===== src/rtl/brush_stamper.sv =====
// Radius-2 diamond brush stamper: walks 13 offsets around a latched centre,
// clips each point to the screen and issues in-bounds points as valid/ready writes.
module brush_stamper #(
    parameter int SCREEN_W = 320,
    parameter int SCREEN_H = 240,
    parameter int COLOR_W  = 8
) (
    input  logic               clock,
    input  logic               reset_n,
    input  logic               start,
    input  logic signed [15:0] cx,
    input  logic signed [15:0] cy,
    input  logic [COLOR_W-1:0] color,
    input  logic               abort,
    output logic               busy,
    output logic               wr_valid,
    input  logic               wr_ready,
    output logic [15:0]        wr_x,
    output logic [15:0]        wr_y,
    output logic [COLOR_W-1:0] wr_color,
    output logic               done,
    output logic [3:0]         n_written
);

    typedef enum logic [1:0] {
        ST_IDLE,
        ST_STAMP,
        ST_DONE
    } state_e;

    localparam logic signed [15:0] W_LIM    = 16'(SCREEN_W);
    localparam logic signed [15:0] H_LIM    = 16'(SCREEN_H);
    localparam logic [3:0]         LAST_IDX = 4'd12;

    state_e               state_q, state_d;
    logic [3:0]           idx_q, idx_d;
    logic signed [15:0]   cx_q, cx_d, cy_q, cy_d;
    logic [COLOR_W-1:0]   color_q, color_d;
    logic [3:0]           n_q, n_d;
    logic                 valid_q, valid_d;
    logic                 done_q, done_d;
    logic [15:0]          x_q, x_d, y_q, y_d;
    logic signed [15:0]   px, py;
    logic                 in_bounds;

    // Diamond offsets in raster order, top row first.
    function automatic logic signed [15:0] off_dx(input logic [3:0] i);
        case (i)
            4'd1, 4'd5, 4'd9:  off_dx = -16'sd1;
            4'd3, 4'd7, 4'd11: off_dx = 16'sd1;
            4'd4:              off_dx = -16'sd2;
            4'd8:              off_dx = 16'sd2;
            default:           off_dx = 16'sd0;
        endcase
    endfunction

    function automatic logic signed [15:0] off_dy(input logic [3:0] i);
        case (i)
            4'd0:                   off_dy = -16'sd2;
            4'd1, 4'd2, 4'd3:       off_dy = -16'sd1;
            4'd9, 4'd10, 4'd11:     off_dy = 16'sd1;
            4'd12:                  off_dy = 16'sd2;
            default:                off_dy = 16'sd0;
        endcase
    endfunction

    always_comb begin
        // NOTE: every next-state signal gets a default first so no path leaves it unassigned (no latches).
        state_d = state_q;
        idx_d   = idx_q;
        cx_d    = cx_q;
        cy_d    = cy_q;
        color_d = color_q;
        n_d     = n_q;
        x_d     = x_q;
        y_d     = y_q;

        case (state_q)
            ST_IDLE: begin
                if (start) begin
                    cx_d    = cx;
                    cy_d    = cy;
                    color_d = color;
                    idx_d   = 4'd0;
                    n_d     = 4'd0;
                    state_d = ST_STAMP;
                end
            end
            ST_STAMP: begin
                // A handshake on the abort cycle still counts as written.
                if (valid_q && wr_ready) n_d = n_q + 4'd1;
                if (abort) begin
                    state_d = ST_IDLE;
                end else if (!valid_q || wr_ready) begin
                    if (idx_q == LAST_IDX) state_d = ST_DONE;
                    else                   idx_d   = idx_q + 4'd1;
                end
            end
            default: state_d = ST_IDLE;
        endcase

        // Point for the next cycle, so wr_valid is registered yet valid on STAMP entry.
        px        = cx_d + off_dx(idx_d);
        py        = cy_d + off_dy(idx_d);
        in_bounds = (px >= 16'sd0) && (px < W_LIM) && (py >= 16'sd0) && (py < H_LIM);
        valid_d   = (state_d == ST_STAMP) && in_bounds;
        if (valid_d) begin
            x_d = px;
            y_d = py;
        end
        done_d = (state_d == ST_DONE);
    end

    // NOTE: sequential state uses non-blocking assignments so all flops update together on the edge.
    always_ff @(posedge clock or negedge reset_n) begin
        if (!reset_n) begin
            state_q <= ST_IDLE;
            idx_q   <= '0;
            cx_q    <= '0;
            cy_q    <= '0;
            color_q <= '0;
            n_q     <= '0;
            valid_q <= 1'b0;
            done_q  <= 1'b0;
            x_q     <= '0;
            y_q     <= '0;
        end else begin
            state_q <= state_d;
            idx_q   <= idx_d;
            cx_q    <= cx_d;
            cy_q    <= cy_d;
            color_q <= color_d;
            n_q     <= n_d;
            valid_q <= valid_d;
            done_q  <= done_d;
            x_q     <= x_d;
            y_q     <= y_d;
        end
    end

    assign busy      = (state_q != ST_IDLE);
    assign wr_valid  = valid_q;
    assign wr_x      = x_q;
    assign wr_y      = y_q;
    assign wr_color  = color_q;
    assign done      = done_q;
    assign n_written = n_q;

endmodule


===== config.mk =====
export PLATFORM = ihp-sg13g2
export DESIGN_NAME = brush_stamper
export DESIGN_NICKNAME = d
export VERILOG_FILES = /design/src/rtl/brush_stamper.sv
export SDC_FILE = /design/constraint.sdc
export NUM_CORES = 1
export LEC_CHECK = 0
export BUFFER_PORTS_ARGS = -buffer_cell sg13g2_buf_2
export CORE_UTILIZATION = 35
export DETAILED_ROUTE_END_ITERATION = 10
export PLACE_DENSITY = 0.66
export SLEW_MARGIN = 10
export SYNTH_ARGS = -nofsm -noshare
export SYNTH_HDL_FRONTEND = slang
export SYNTH_SLANG_ARGS = --single-unit

===== constraint.sdc =====
create_clock -name clock -period 2.47 [get_ports clock]
set_input_delay 0.247 -clock clock [delete_from_list [all_inputs] [get_ports clock]]
set_output_delay 0.247 -clock clock [all_outputs]
set_load 0.02 [all_outputs]

---- Word-level counts from Yosys, hierarchy flattened ----
Memories as Yosys holds them, arrays and structs flattened.
Index checks and enable logic that the tools add are counted.
Widths: inputs -> output; s select.
cells by class
  $add $sub $neg .......................... 4
  magnitude comparators ................... 4
  equality and inequality tests ........... 6
  mux-type cells .......................... 17
  reductions and logical operators ........ 12
operators by type and width
  cell                  count
  $mux 16               4
  $add 16x16->16        2
  $ge 16x1->1 const B   2
  $mux 4                6
  $lt 16x10->1 const B  1
  $lt 16x9->1 const B   1
  $pmux 4 s2            2
  $add 4x1->4 const B   2
  $mux 2                4
  $logic_and 1x1->1     5
  $eq 2x1->1 const B    2
  $eq 4x4->1 const B    1
  $ne 2x2->1 const B    2
  $pmux 2 s2            1
  $reduce_bool 2->1     2
  $reduce_and 3->1      1
  $eq 2x2->1 const B    1
  $logic_not 2->1       1
  $reduce_and 2->1      1
  $logic_not 1->1       1
  $logic_or 1x1->1      1
storage, ports and cells
  flip-flop bits (word level) ............. 84
  ROM bits ................................ 512
  input port bits ......................... 45
  output and inout bits ................... 47
  memories ................................ 2
memories
  name             words  bits a word  read ports  clocked after memory_dff  wr ports  RTL line  source
  (no name shown)  16     16           1           0                         0         48        case (i)
  (no name shown)  16     16           1           0                         0         58        case (i)

---- Logic depth before layout (Yosys ltp) ----
Gate-level depths: netlist of the first run.
An unclocked memory read counts as a cell.
  depth after elaboration ................. 12
  mapped depth ............................ 17
  mapped depth without buffers ............ 13

---- Worst setup path before layout of the first run ----
OpenSTA, ideal clock, no wires.
  path type ............................... reg-to-reg
  from .................................... register, netlist name done
  to ...................................... register x_q[0] (netlist: wr_x[0])
  setup time .............................. 122 ps
  arrival ................................. 2422 ps
  path slack .............................. -74 ps
  stages on the path, launching flop included .. 16
  buffers on the path ..................... 4
  clock period less this slack ............ 2544 ps
  cells stage by stage .................... dfrbpq_1 > nand2b_1 > buf_2 > nor4_2 > buf_2 > mux2_1 > buf_2 > or3_1 > nor4_2 > a21o_1 > nand4_1 > nor4_1 > nand4_1 > nor4_2 > buf_8 > mux2_1
RTL lines
  element               RTL line  source
  to (signal assigned)  125       x_q <= '0;
  to (signal assigned)  136       x_q <= x_d;
  to (decl)             42        logic [15:0] x_q, x_d, y_q, y_d;

---- Final worst setup path of the first run ----
  from .................................... register idx_q[0]
  to ...................................... register x_q[14] (netlist: wr_x[14])
between the ends
  cells in the longest elaborated chain, start to end .. 12
  elaborated cells between the ends (all ways) .. 24
RTL lines
  element                                             RTL line  source
  from (decl)                                         36        logic [3:0] idx_q, idx_d;
  from (signal assigned)                              129       idx_q <= idx_d;
  $add 4x1->4 / $eq 4x4->1 (equally long branches)    96, 95
  $mux 4                                              95        if (idx_q == LAST_IDX) state_d = ST_DONE;
  $mux 4                                              94        end else if (!valid_q || wr_ready) begin
  $mux 4                                              92        if (abort) begin
  $pmux 4 s2                                          78        case (state_q)
  $mem_v2 16x16                                       --
  $add 16x16->16                                      103       px = cx_d + off_dx(idx_d);
  $ge 16x1->1 / $lt 16x10->1 (equally long branches)  105       in_bounds = (px >= 16'sd0) && (px < W_LIM) && (py >= 16'sd0) && (py < H_LIM);
  $logic_and 1x1->1 (3 in series)                     105
  $logic_and 1x1->1                                   106       valid_d = (state_d == ST_STAMP) && in_bounds;
Parallel ways exist; a longest one is shown, timed or not.
A chain may end at the register's enable or synchronous reset.

==> reports/qor.log, run 1 <==
qor: worst_setup_path.critPathBufInv 6
qor: hold_path.whs_endpoint wr_color[3]
qor: drt.wl_metal4 803 µm
qor: yosys.ranking_of_synthesized_cells_by_area dfrbpq_1 (45%), mux2_1 (14%), xnor2_1 (3.2%)
qor: sta.timing_max_transition_violations_final 0
qor: sta.worst_clock_skew 0.007651 ns
qor: floorplan.taps 0
qor: yosys.netlist-cell-type-count 35
qor: drt.detail_route.wirelength.metal2 10.87 mm
qor: hold_path.worst_hold_path_type primary input to flip-flop
qor: worst_setup_path.timing.critical_path.max_delay_family simple AND/OR/NAND/NOR gates
qor: status.violated_checks fanout limit, setup timing
qor: drt.wirelength 20.50 mm
qor: layout.diodes 0
qor: worst_setup_path.critical_path_data_required_time 2.65 ns
qor: pwr.cellPowerDensity 382.6 nW/µm²
qor: sta.fin_crit 2.479 ns
qor: worst_setup_path.crit_path_slowest_cell mux2_2
qor: hold_path.whs_path_depth 2
qor: worst_setup_path.path_cells nand2b_1 -> nor4_2 -> buf_2 -> mux2_2 -> buf_1 -> a221oi_1 -> nor4_2 -> xnor2_1 -> nand4_1 -> nor4_2 -> nand4_1 -> nor4_2 -> buf_2 -> buf_8 -> buf_16 -> buf_16 -> nor2b_1
qor: clock_network.clock-sinks 83
qor: global_routing.number_of_global_route_vias_before_repair 4,814
qor: yosys.synth.cell_area 9097 µm²
qor: yosys.yosysTopAreaCellShare 0.4470
qor: sta.final_critical_path_setup_slack -0.009047 ns
qor: drt.wire_length_per_cell 26.69 µm
qor: layout.layout-drive-gt1-share 0.2279
qor: yosys.synth-seq-area-share 0.4470
qor: floorplan.start_util 0.3564
qor: hold_path.timing.hold.worst.start color[3]
qor: worst_setup_path.timing.reg2reg.worst_path_depth 17
qor: floorplan.floorplan.io_pins 92
qor: floorplan.fp.dieH 196.2 µm
qor: sta.final_hold_viol_count 0
qor: clock_network.clk_transition_reported_paths 0.03 ns
qor: place.place_congestion 0.4902
qor: global_routing.grt_antenna_before_repair 0
qor: sta.fraction_of_the_cycle_the_final_worst_path_needs 1.004
qor: pwr.leakage 933.1 nW
qor: drt.post_drt_via_cell_ratio 6.098
qor: floorplan.core_region_area 25,530 µm²
qor: global_routing.maximum_number_of_pins_on_one_net_before_global_route_repair 17
qor: flow_run.max_cap_violations 0
qor: global_routing.wire_length_of_the_first_global_routing_pass 31.95 mm
qor: clock_network.number_of_buffers_created_by_cts 17
qor: floorplan.fp-row-count 42
qor: yosys.synth-seq-cells 83
qor: clock_network.clock-root-buffer buf_8
qor: sta.timing.final.setup_violations 10
qor: yosys.postSynthNetCount 574
qor: worst_setup_path.worstReg2RegStart idx_q[0]
qor: drt.detailedRoute.firstPassIterationCount 4
qor: sta.max_slew_margin 0.8906
qor: place.placement.cell_area 10,730 µm²
qor: status.run_status finished with violations
qor: worst_setup_path.critical_path_class flip-flop to flip-flop
qor: worst_setup_path.worst_setup_path_start_kind flip-flop
qor: drt.count_of_vias_placed_by_the_detailed_router 4,683
qor: worst_setup_path.path_max_fanout 8
qor: place.post-dp-hpwl 16.33 mm
qor: sta.worst_pin_slew 0.2742 ns
qor: clock_network.clk_latency 0.30 ns
qor: worst_setup_path.crit_path_frequent_cell nor4_2
qor: pwr.total_power 4.528 mW
qor: worst_setup_path.setup_slack_reg_to_reg -0.009 ns
qor: yosys.synth-warning-count 1
qor: worst_setup_path.reg2reg_to wr_x[14]
qor: layout.flow.area_growth_from_synthesis 30.08%
qor: yosys.synth_cells 529
qor: drt.dr_wl_metal3 8.767 mm
qor: worst_setup_path.crit_path_end_kind flip-flop
qor: place.io_buffers 91
qor: clock_network.clock_path_buffers 2
qor: sta.drv_fanout 1
qor: worst_setup_path.critical-path-max-stage-delay 0.21 ns
qor: pwr.max-vdd-ir-drop 8052 µV
qor: yosys.avgSynthCellArea 17.20 µm²
qor: layout.nets 802
qor: drt.iteration_0_drc_count_of_the_detailed_router 264
qor: layout.final_design_area_no_fill 11,830 µm²
qor: sta.unrepaired_setup_endpoints_after_global_routing yes
qor: global_routing.track_usage 0.07097
qor: drt.final_antenna_net_count 0
qor: floorplan.design.die.area 38,500 µm²
qor: sta.fin_hold_ws 0.1402 ns
qor: clock_network.cts_tree done
qor: global_routing.grt_overflow 0
qor: yosys.synth_top_cell_by_area dfrbpq_1
qor: sta.fmax 403.4 MHz
qor: clock_network.cts_htree_levels 4
qor: worst_setup_path.worstPathArrival 2.66 ns
qor: floorplan.dieWidth 196.2 µm
qor: drt.final_routed_drc_violation_total 0
-- layer usage --
layer,track usage,share of wire,up-vias
Metal1,-,-,2414
Metal2,0.1818,0.53,2139
Metal3,0.1091,0.43,124
Metal4,0.001037,0.039,6
Metal5,0,0.0026,-
-- report_power, final --
group / total, mW / internal, mW / switching [mW]
clock network: 1.43 / 0.984 / 0.449
registers: 2.07 / 2.02 / 0.0532
logic: 1.02 / 0.471 / 0.551
-- how the worst max path moves through the flow --
| stage | startpoint | endpoint | slack, ns | cells past startpoint |
|---|---|---|---|---|
| after global routing | idx_q[0] | wr_x[8] | -0.16 | 14 |
| final | idx_q[0] | wr_x[14] | -0.009 | 17 |
| after global placement | abort | wr_y[2] | -0.11 | 14 |
| after floorplan | done | wr_x[0] | 0.004 | 15 |
| after CTS | state_q[0] | wr_x[8] | 0.03 | 15 |
| after detailed placement | abort | wr_y[7] | -0.19 | 14 |
-- cell usage after synthesis --
| cell type | count |
|---|---|
| buf_1 | 16 |
| dfrbpq_1 | 83 |
| mux2_1 | 71 |
| a22oi_1 | 9 |
| a21oi_2 | 1 |
| a21o_1 | 10 |
| xnor2_1 | 20 |
| nor3_2 | 1 |
| and4_1 | 1 |
| nand3b_1 | 2 |
| inv_1 | 21 |
| nand4_1 | 17 |
| or3_1 | 5 |
| nor2_2 | 2 |
| or4_1 | 6 |
| nor3_1 | 28 |
| and2_1 | 11 |
| buf_4 | 5 |
| nand2b_1 | 9 |
| a21oi_1 | 29 |
| buf_8 | 4 |
| nor4_2 | 4 |
| nor2b_1 | 23 |
| and3_1 | 6 |
| buf_2 | 15 |
| nand2_1 | 23 |
| or2_1 | 6 |
| nor4_1 | 9 |
| nor2b_2 | 2 |
| nor2_1 | 27 |
| a221oi_1 | 7 |
| xor2_1 | 8 |
| o21ai_1 | 24 |
| nand3_1 | 23 |
| inv_4 | 1 |
-- placed cells by master, fill, tap and decap left out, types with 10 or more instances in the layout --
cell type,netlist,layout
a21o_1,10,10
a21oi_1,29,27
and2_1,11,10
buf_1,16,123
buf_16,0,19
buf_2,15,115
dfrbpq_1,83,82
inv_1,21,34
mux2_1,71,69
nand2_1,23,22
nand3_1,23,23
nand4_1,17,17
nor2_1,27,27
nor2b_1,23,15
nor2b_2,2,10
nor3_1,28,24
o21ai_1,24,24
xnor2_1,20,20
-- cells by family (layout without fill, tap and decap cells) --
family,count (synthesis),after routing,share of synthesized area
compound gates,80,80,0.09031
xor+xnor,28,28,0.04468
buf+inv,62,301,0.05983
flops,83,83,0.4470
mux,71,71,0.1416
simple gates,205,205,0.2166
-- area by class of cell --
cell class / count / area (µm²)
clock buffer: 17 / 749.3
clock inverter: 13 / 70.76
fill: 1514 / 13700
inverter: 22 / 125.2
multi-input combinational: 384 / 4587
sequential: 83 / 4068
timing repair buffer: 249 / 2234
-- state kept, by name, summed over array words and instances, names as in the netlist --
name	cells
cx_q	16
cy_q	16
done	1
idx_q	4
n_written	4
state_q	1
wr_color	8
wr_valid	1
wr_x	16
wr_y	16
-- metrics by stage --
| step | setup TNS [ns] | setup slack [ns] | utilization | std cells |
|---|---|---|---|---|
| floorplan | 0 | 0.003915 | - | 529 |
| global placement | -2.268 | -0.1133 | 0.4204 | 719 |
| detailed placement | -4.364 | -0.1880 | 0.4204 | 719 |
| CTS | 0 | 0.02501 | 0.4535 | 752 |
| finish | -0.06257 | -0.009047 | 0.4635 | 768 |
| global route | -4.150 | -0.1592 | 0.4635 | 768 |
-- what timing repair did --
action,in CTS,in global routing
endpoints found under the setup margin,32,32
gates resized for setup,0,30
pin swaps,2,11
hold buffers,0,0
setup buffers,3,16
Power figures use the tool's default switching activity.
==> inputs of run 2 (changes only) <==
- PLACE_DENSITY: 0.66 -> 0.64
- clock period: 2.47 -> 2.4 ns (I/O delays scaled with it)
==> reports/qor.log, run 2 (synthesis gave the netlist of run 1 again) <==
qor: global_routing.number_of_global_route_vias_before_repair 4,886 [was 4,814]
qor: status.violated_checks fanout limit, setup timing [unchanged]
qor: worst_setup_path.crit_path_slowest_cell a221oi_1 [was mux2_2]
qor: layout.postLayoutCoreUtil 0.4721 [was 0.4635]
qor: pwr.share_clk_of_total_power 0.313 [was 0.317]
qor: floorplan.design.die.area 38,500 µm² [unchanged]
qor: sta.fraction_of_the_cycle_the_final_worst_path_needs 1.100 [was 1.004]
qor: sta.final_critical_path_setup_slack -0.2400 ns [was -0.009047 ns]
qor: sta.worst_clock_skew 0.002703 ns [was 0.007651 ns]
qor: floorplan.floorplan.io_pins 92 [unchanged]
qor: worst_setup_path.worstPathArrival 2.81 ns [was 2.66 ns]
qor: drt.dr_wl_metal3 9.067 mm [was 8.767 mm]
qor: pwr.comb_power_share 0.233 [was 0.226]
qor: drt.detailedRoute.firstPassIterationCount 4 [unchanged]
qor: clock_network.clk_latency 0.29 ns [was 0.30 ns]
qor: clock_network.ctsHoldBuffers 0 [unchanged]
qor: layout.stdcell_count 803 [was 768]
qor: drt.detail_route.wirelength.metal2 11.50 mm [was 10.87 mm]
qor: floorplan.fp-row-count 42 [unchanged]
qor: global_routing.track_usage 0.07360 [was 0.07097]
qor: clock_network.clk_transition_reported_paths 0.03 ns [about the same]
qor: drt.post_drt_via_cell_ratio 5.995 [was 6.098]
qor: layout.final_common_cell buf_1 [unchanged]
qor: clock_network.clock-root-buffer buf_8 [unchanged]
qor: floorplan.core_region_area 25,530 µm² [unchanged]
qor: sta.timing_max_transition_violations_final 0 [unchanged]
qor: place.place_congestion 0.4964 [was 0.4902]
qor: sta.worst_pin_slew 0.2848 ns [was 0.2742 ns]
qor: clock_network.cts_htree_levels 4 [unchanged]
qor: sta.drv_fanout 1 [unchanged]
qor: status.run_status finished with violations [unchanged]
qor: sta.timing.final.setup_violations 33 [was 10]
qor: clock_network.clock-sinks 83 [unchanged]
qor: sta.max_slew_margin 0.8864 [was 0.8906]
qor: sta.final_hold_viol_count 0 [unchanged]
qor: global_routing.wire_length_of_the_first_global_routing_pass 33.03 mm [was 31.95 mm]
qor: place.placement.cell_area 10,850 µm² [was 10,730 µm²]
qor: sta.fmax 378.8 MHz [was 403.4 MHz]
qor: clock_network.number_of_buffers_created_by_cts 17 [unchanged]
qor: clock_network.clock_path_buffers 2 [unchanged]
qor: place.io_buffers 91 [unchanged]
qor: layout.nets 837 [was 802]
qor: sta.fin_crit 2.640 ns [was 2.479 ns]
qor: worst_setup_path.crit_path_end_kind flip-flop [unchanged]
qor: layout.flow.area_growth_from_synthesis 32.47% [was 30.08%]
qor: layout.final_design_area_no_fill 12,050 µm² [was 11,830 µm²]
qor: drt.final_antenna_net_count 0 [unchanged]
qor: drt.count_of_vias_placed_by_the_detailed_router 4,814 [was 4,683]
qor: worst_setup_path.critical_path_data_required_time 2.57 ns [was 2.65 ns]
qor: floorplan.taps 0 [unchanged]
qor: worst_setup_path.path_max_fanout 8 [unchanged]
qor: global_routing.grt_overflow 0 [unchanged]
qor: layout.diodes 0 [unchanged]
qor: floorplan.dieWidth 196.2 µm [unchanged]
qor: worst_setup_path.worst_setup_path_start_kind flip-flop [unchanged]
qor: pwr.leakage 922.0 nW [was 933.1 nW]
qor: drt.wirelength 21.37 mm [was 20.50 mm]
qor: floorplan.start_util 0.3564 [unchanged]
qor: floorplan.fp.dieH 196.2 µm [unchanged]
qor: clock_network.cts_tree done [unchanged]
qor: drt.final_routed_drc_violation_total 0 [unchanged]
qor: drt.iteration_0_drc_count_of_the_detailed_router 384 [was 264]
qor: layout.layout-drive-gt1-share 0.2130 [was 0.2279]
qor: pwr.max-vdd-ir-drop 5102 µV [was 8052 µV]
qor: pwr.seq_power_share 0.454 [was 0.457]
qor: place.post-dp-hpwl 17.05 mm [was 16.33 mm]
qor: flow_run.max_cap_violations 0 [unchanged]
qor: global_routing.maximum_number_of_pins_on_one_net_before_global_route_repair 17 [unchanged]
qor: pwr.cellPowerDensity 390.1 nW/µm² [was 382.6 nW/µm²]
qor: global_routing.grt_antenna_before_repair 0 [unchanged]
qor: hold_path.worst_hold_path_type primary input to flip-flop [unchanged]
qor: worst_setup_path.critical_path_class flip-flop to flip-flop [unchanged]
qor: sta.setup_tns -6.604 ns [was -0.06257 ns]
qor: sta.unrepaired_setup_endpoints_after_global_routing yes [unchanged]
qor: pwr.total_power 4.702 mW [was 4.528 mW]
qor: pwr.cell_internal_power_dissipation 3.597 mW [was 3.473 mW]
qor: layout.layout.cells.most_common_list buf_1 (152), buf_2 (117), dfrbpq_1 (81) [was buf_1 (123), buf_2 (115), dfrbpq_1 (82)]
qor: worst_setup_path.critical-path-max-stage-delay 0.30 ns [was 0.21 ns]
qor: pwr.power.switching_fraction 0.2347 [was 0.2327]
qor: pwr.p_sw 1.103 mW [was 1.054 mW]
qor: place.placed_cells 736 [was 719]
qor: layout.filler_cell_count 1,500 [was 1,514]
qor: drt.wire_length_per_cell 26.61 µm [was 26.69 µm]
qor: drt.wl_metal4 796 µm [was 803 µm]
qor: worst_setup_path.path_cells nor2b_2 -> nand4_1 -> a221oi_1 -> buf_8 -> a21oi_2 -> nor4_2 -> mux2_1 -> nand4_1 -> buf_2 -> nor4_2 -> nand4_1 -> nor4_2 -> buf_2 -> buf_8 -> mux2_1 [was nand2b_1 -> nor4_2 -> buf_2 -> mux2_2 -> buf_1 -> a221oi_1 -> nor4_2 -> xnor2_1 -> nand4_1 -> nor4_2 -> nand4_1 -> nor4_2 -> buf_2 -> buf_8 -> buf_16 -> buf_16 -> nor2b_1]
-- run 2: per-stage QoR --
stage / setup WS [ns] / hold slack (ns)
3_5_place_dp: -0.3466 / 0.2659
5_1_grt: -0.4142 / 0.1072
4_1_cts: -0.1956 / 0.1204
6_report: -0.2400 / 0.1403
2_1_floorplan: -0.03265 / 0.2914
3_3_place_gp: -0.2352 / 0.2650
-- run 2: final cells by class --
class	instances	area (µm²)	share of cell area
clock buffer	17	749.3	0.06218
multi-input combinational	384	4545	0.3771
clock inverter	13	70.76	0.005872
sequential	83	4070	0.3377
timing repair buffer	284	2491	0.2067
inverter	22	125.2	0.01039
-- run 2: worst paths after layout --
kind | startpoint | to | slack [ns] | cells past startpoint
hold reg to reg | wr_x[12] | wr_x[12] | 0.27 | 1
setup reg to reg | state_q[0] | wr_x[3] | -0.24 | 15
min in group asynchronous | reset_n | cy_q[2] | 0.20 | 1
hold / removal | color[2] | wr_color[2] | 0.14 | 2
max in group asynchronous | reset_n | wr_x[9] | 1.47 | 4
setup / recovery | state_q[0] | wr_x[3] | -0.24 | 15
-- run 2: routing by layer --
metal / global-route usage / vias to the layer above / share of wire
Metal1: - / 2488 / -
Metal2: 0.1893 / 2176 / 0.54
Metal3: 0.1127 / 150 / 0.42
Metal4: 0.0009217 / 0 / 0.037
Metal5: 0 / - / 0
-- run 2: power groups by stage --
stage	clock network, mW	registers [mW]	logic, mW
finish	1.47	2.13	1.10
detailed placement	0	2.15	1.02
global route	1.55	2.14	1.20
global placement	0	2.14	0.999
floorplan	0	2.15	0.663
CTS	1.50	2.13	1.06
-- run 2: critical path: cells and delay by family (launching register included) --
kind                   cells  cell delay (ns)
AND/OR/NAND/NOR            7             1.12
buffers and inverters      4             0.54
AO/OA/AOI/OAI              2             0.36
multiplexers               2             0.30
flip-flops                 1             0.20
-- run 2: timing repair --
item	in CTS	in global routing
setup buffers	17	23
endpoints found under the setup margin	33	33
pin swaps	14	20
resized for setup	7	12
==> inputs of run 3 (changes only) <==
- clock period: 2.4 -> 3.4 ns (I/O delays scaled with it)
==> reports/qor.log, run 3 (synthesis gave the netlist of run 1 again) <==
qor: clock_network.clk_latency 0.30 ns [was 0.29 ns]
qor: floorplan.taps 0 [unchanged]
qor: layout.multi_input_area 4487 µm² [was 4545 µm²]
qor: sta.setup_tns 0 ns [was -6.604 ns]
qor: sta.unrepaired_setup_endpoints_after_global_routing no [was yes]
qor: clock_network.clock-root-buffer buf_8 [unchanged]
qor: clock_network.clock-sinks 83 [unchanged]
qor: layout.filler_cell_count 1,563 [was 1,500]
qor: sta.drv_fanout 1 [unchanged]
qor: worst_setup_path.critical_path_data_required_time 3.58 ns [was 2.57 ns]
qor: clock_network.post_cts_resize_count 0 [was 7]
qor: floorplan.floorplan.io_pins 92 [unchanged]
qor: drt.final_antenna_net_count 0 [unchanged]
qor: worst_setup_path.reg2reg_to wr_x[15] [was wr_x[3]]
qor: layout.final_common_cell buf_2 [was buf_1]
qor: layout.seqCellArea 4066 µm² [was 4070 µm²]
qor: sta.final_critical_path_setup_slack 0.2782 ns [was -0.2400 ns]
qor: worst_setup_path.worstPathArrival 3.30 ns [was 2.81 ns]
qor: sta.fin_hold_ws 0.2293 ns [was 0.1403 ns]
qor: pwr.max-vdd-ir-drop 3281 µV [was 5102 µV]
qor: layout.layout.cells.most_common_list buf_2 (92), dfrbpq_1 (83), mux2_1 (71) [was buf_1 (152), buf_2 (117), dfrbpq_1 (81)]
qor: sta.fraction_of_the_cycle_the_final_worst_path_needs 0.9182 [was 1.100]
qor: sta.timing_max_transition_violations_final 0 [unchanged]
qor: sta.worst_clock_skew 0.01381 ns [was 0.002703 ns]
qor: floorplan.fp-row-count 42 [unchanged]
qor: worst_setup_path.crit_path_capture wr_x[15] [was wr_x[3]]
qor: drt.detail_route.wirelength.metal2 10.39 mm [was 11.50 mm]
qor: hold_path.worst_hold_path_type primary input to flip-flop [unchanged]
qor: drt.wl_metal4 624 µm [was 796 µm]
qor: clock_network.clk_transition_reported_paths 0.03 ns [about the same]
qor: global_routing.wire_length_of_the_first_global_routing_pass 30.55 mm [was 33.03 mm]
qor: sta.final_hold_viol_count 0 [unchanged]
qor: status.violated_checks fanout limit [was fanout limit, setup timing]
qor: global_routing.grt_overflow 0 [unchanged]
qor: clock_network.cts_tree done [unchanged]
qor: place.place_congestion 0.5007 [was 0.4964]
qor: floorplan.design.die.area 38,500 µm² [unchanged]
qor: floorplan.dieWidth 196.2 µm [unchanged]
qor: global_routing.grt_antenna_before_repair 0 [unchanged]
qor: floorplan.core_region_area 25,530 µm² [unchanged]
qor: drt.dr_wl_metal3 8.309 mm [was 9.067 mm]
qor: place.place_ws 0.1662 ns [was -0.3466 ns]
qor: clock_network.ctsHoldBuffers 0 [unchanged]
qor: clock_network.cts_setup_buffers 0 [was 17]
qor: worst_setup_path.startpoint done [was state_q[0]]
qor: layout.diodes 0 [unchanged]
qor: worst_setup_path.worstReg2RegStart done [was state_q[0]]
qor: clock_network.cts_htree_levels 4 [unchanged]
qor: floorplan.start_util 0.3564 [unchanged]
qor: worst_setup_path.setup_slack_reg_to_reg 0.28 ns [was -0.24 ns]
qor: place.io_buffers 91 [unchanged]
qor: sta.max_slew_margin 0.8019 [was 0.8864]
qor: drt.post_drt_via_cell_ratio 6.507 [was 5.995]
qor: layout.nets 685 [was 837]
qor: drt.detailedRoute.firstPassIterationCount 4 [unchanged]
qor: sta.timing.final.setup_violations 0 [was 33]
qor: clock_network.clock_path_buffers 2 [unchanged]
qor: worst_setup_path.crit_path_end_kind flip-flop [unchanged]
qor: sta.worst_pin_slew 0.4966 ns [was 0.2848 ns]
qor: layout.layout-drive-gt1-share 0.1889 [was 0.2130]
qor: status.run_status finished with violations [unchanged]
qor: drt.wire_length_per_cell 29.69 µm [was 26.61 µm]
qor: worst_setup_path.worst_setup_path_start_kind flip-flop [unchanged]
qor: clock_network.number_of_buffers_created_by_cts 17 [unchanged]
qor: drt.iteration_0_drc_count_of_the_detailed_router 260 [was 384]
qor: drt.wirelength 19.33 mm [was 21.37 mm]
qor: worst_setup_path.timing.reg2reg.worst_path_depth 14 [was 15]
qor: sta.fin_crit 3.122 ns [was 2.640 ns]
qor: drt.count_of_vias_placed_by_the_detailed_router 4,236 [was 4,814]
qor: global_routing.track_usage 0.06891 [was 0.07360]
qor: flow_run.max_cap_violations 0 [unchanged]
qor: sta.fmax 320.3 MHz [was 378.8 MHz]
qor: floorplan.fp.dieH 196.2 µm [unchanged]
qor: worst_setup_path.critical_path_class flip-flop to flip-flop [unchanged]
qor: global_routing.maximum_number_of_pins_on_one_net_before_global_route_repair 17 [unchanged]
qor: drt.final_routed_drc_violation_total 0 [unchanged]
qor: layout.flow.area_growth_from_synthesis 17.21% [was 32.47%]
qor: global_routing.number_of_global_route_vias_before_repair 4,434 [was 4,886]
qor: pwr.leakage 990.3 nW [was 922.0 nW]
qor: place.post-dp-hpwl 15.39 mm [was 17.05 mm]
qor: worst_setup_path.path_max_fanout 8 [unchanged]
qor: pwr.cellPowerDensity 297.7 nW/µm² [was 390.1 nW/µm²]
qor: layout.postLayoutCoreUtil 0.4177 [was 0.4721]
-- run 3: metrics by stage --
| stage | power (mW) | instances | area (µm²) |
|---|---|---|---|
| floorplan | 1.983 | 529 | 9097 |
| global placement | 2.121 | 621 | 9843 |
| detailed placement | 2.136 | 621 | 9843 |
| CTS | 3.191 | 651 | 10660 |
| global route | 3.309 | 651 | 10660 |
| finish | 3.174 | 651 | 10660 |
-- run 3: critical path, cell delays in order, from the launching register on --
cell and delay (ns):
dfrbpq_1 0.21, nand2b_1 0.22, nor4_2 0.33, buf_1 0.19, xnor2_1 0.11, o21ai_1 0.11, o21ai_1 0.28, and2_1 0.26
nand4_1 0.20, o21ai_1 0.13, a221oi_1 0.12, nor4_2 0.33, buf_1 0.27, buf_1 0.20, nor2b_1 0.06
-- run 3: area by class of cell --
class / instances / share of cell area
clock inverter: 13 / 0.006636
multi-input combinational: 384 / 0.4208
clock buffer: 17 / 0.07027
sequential: 83 / 0.3813
timing repair buffer: 132 / 0.1092
inverter: 22 / 0.01174
-- run 3: layer usage --
layer   up-vias  GRT usage  part of all wire
Metal3      110     0.1064              0.43
Metal5        -          0                 0
Metal1     2175          -                 -
Metal4        0  0.0005760             0.032
Metal2     1951     0.1764              0.54
-- run 3: worst min-delay path by stage --
stage | from | endpoint | slack (ns) | depth (start not counted)
after floorplan | idx_q[0] | done | 0.29 | 1
after global placement | wr_y[12] | wr_y[12] | 0.27 | 1
after detailed placement | wr_y[13] | wr_y[13] | 0.27 | 1
after CTS | color[4] | wr_color[4] | 0.21 | 2
after global routing | color[5] | wr_color[5] | 0.18 | 2
final | color[6] | wr_color[6] | 0.23 | 2
-- run 3: power by group --
| group | internal, mW | switching (mW) |
|---|---|---|
| sequential | 1.47 | 0.0429 |
| combinational | 0.265 | 0.358 |
| clock | 0.715 | 0.326 |
| total | 2.45 | 0.728 |
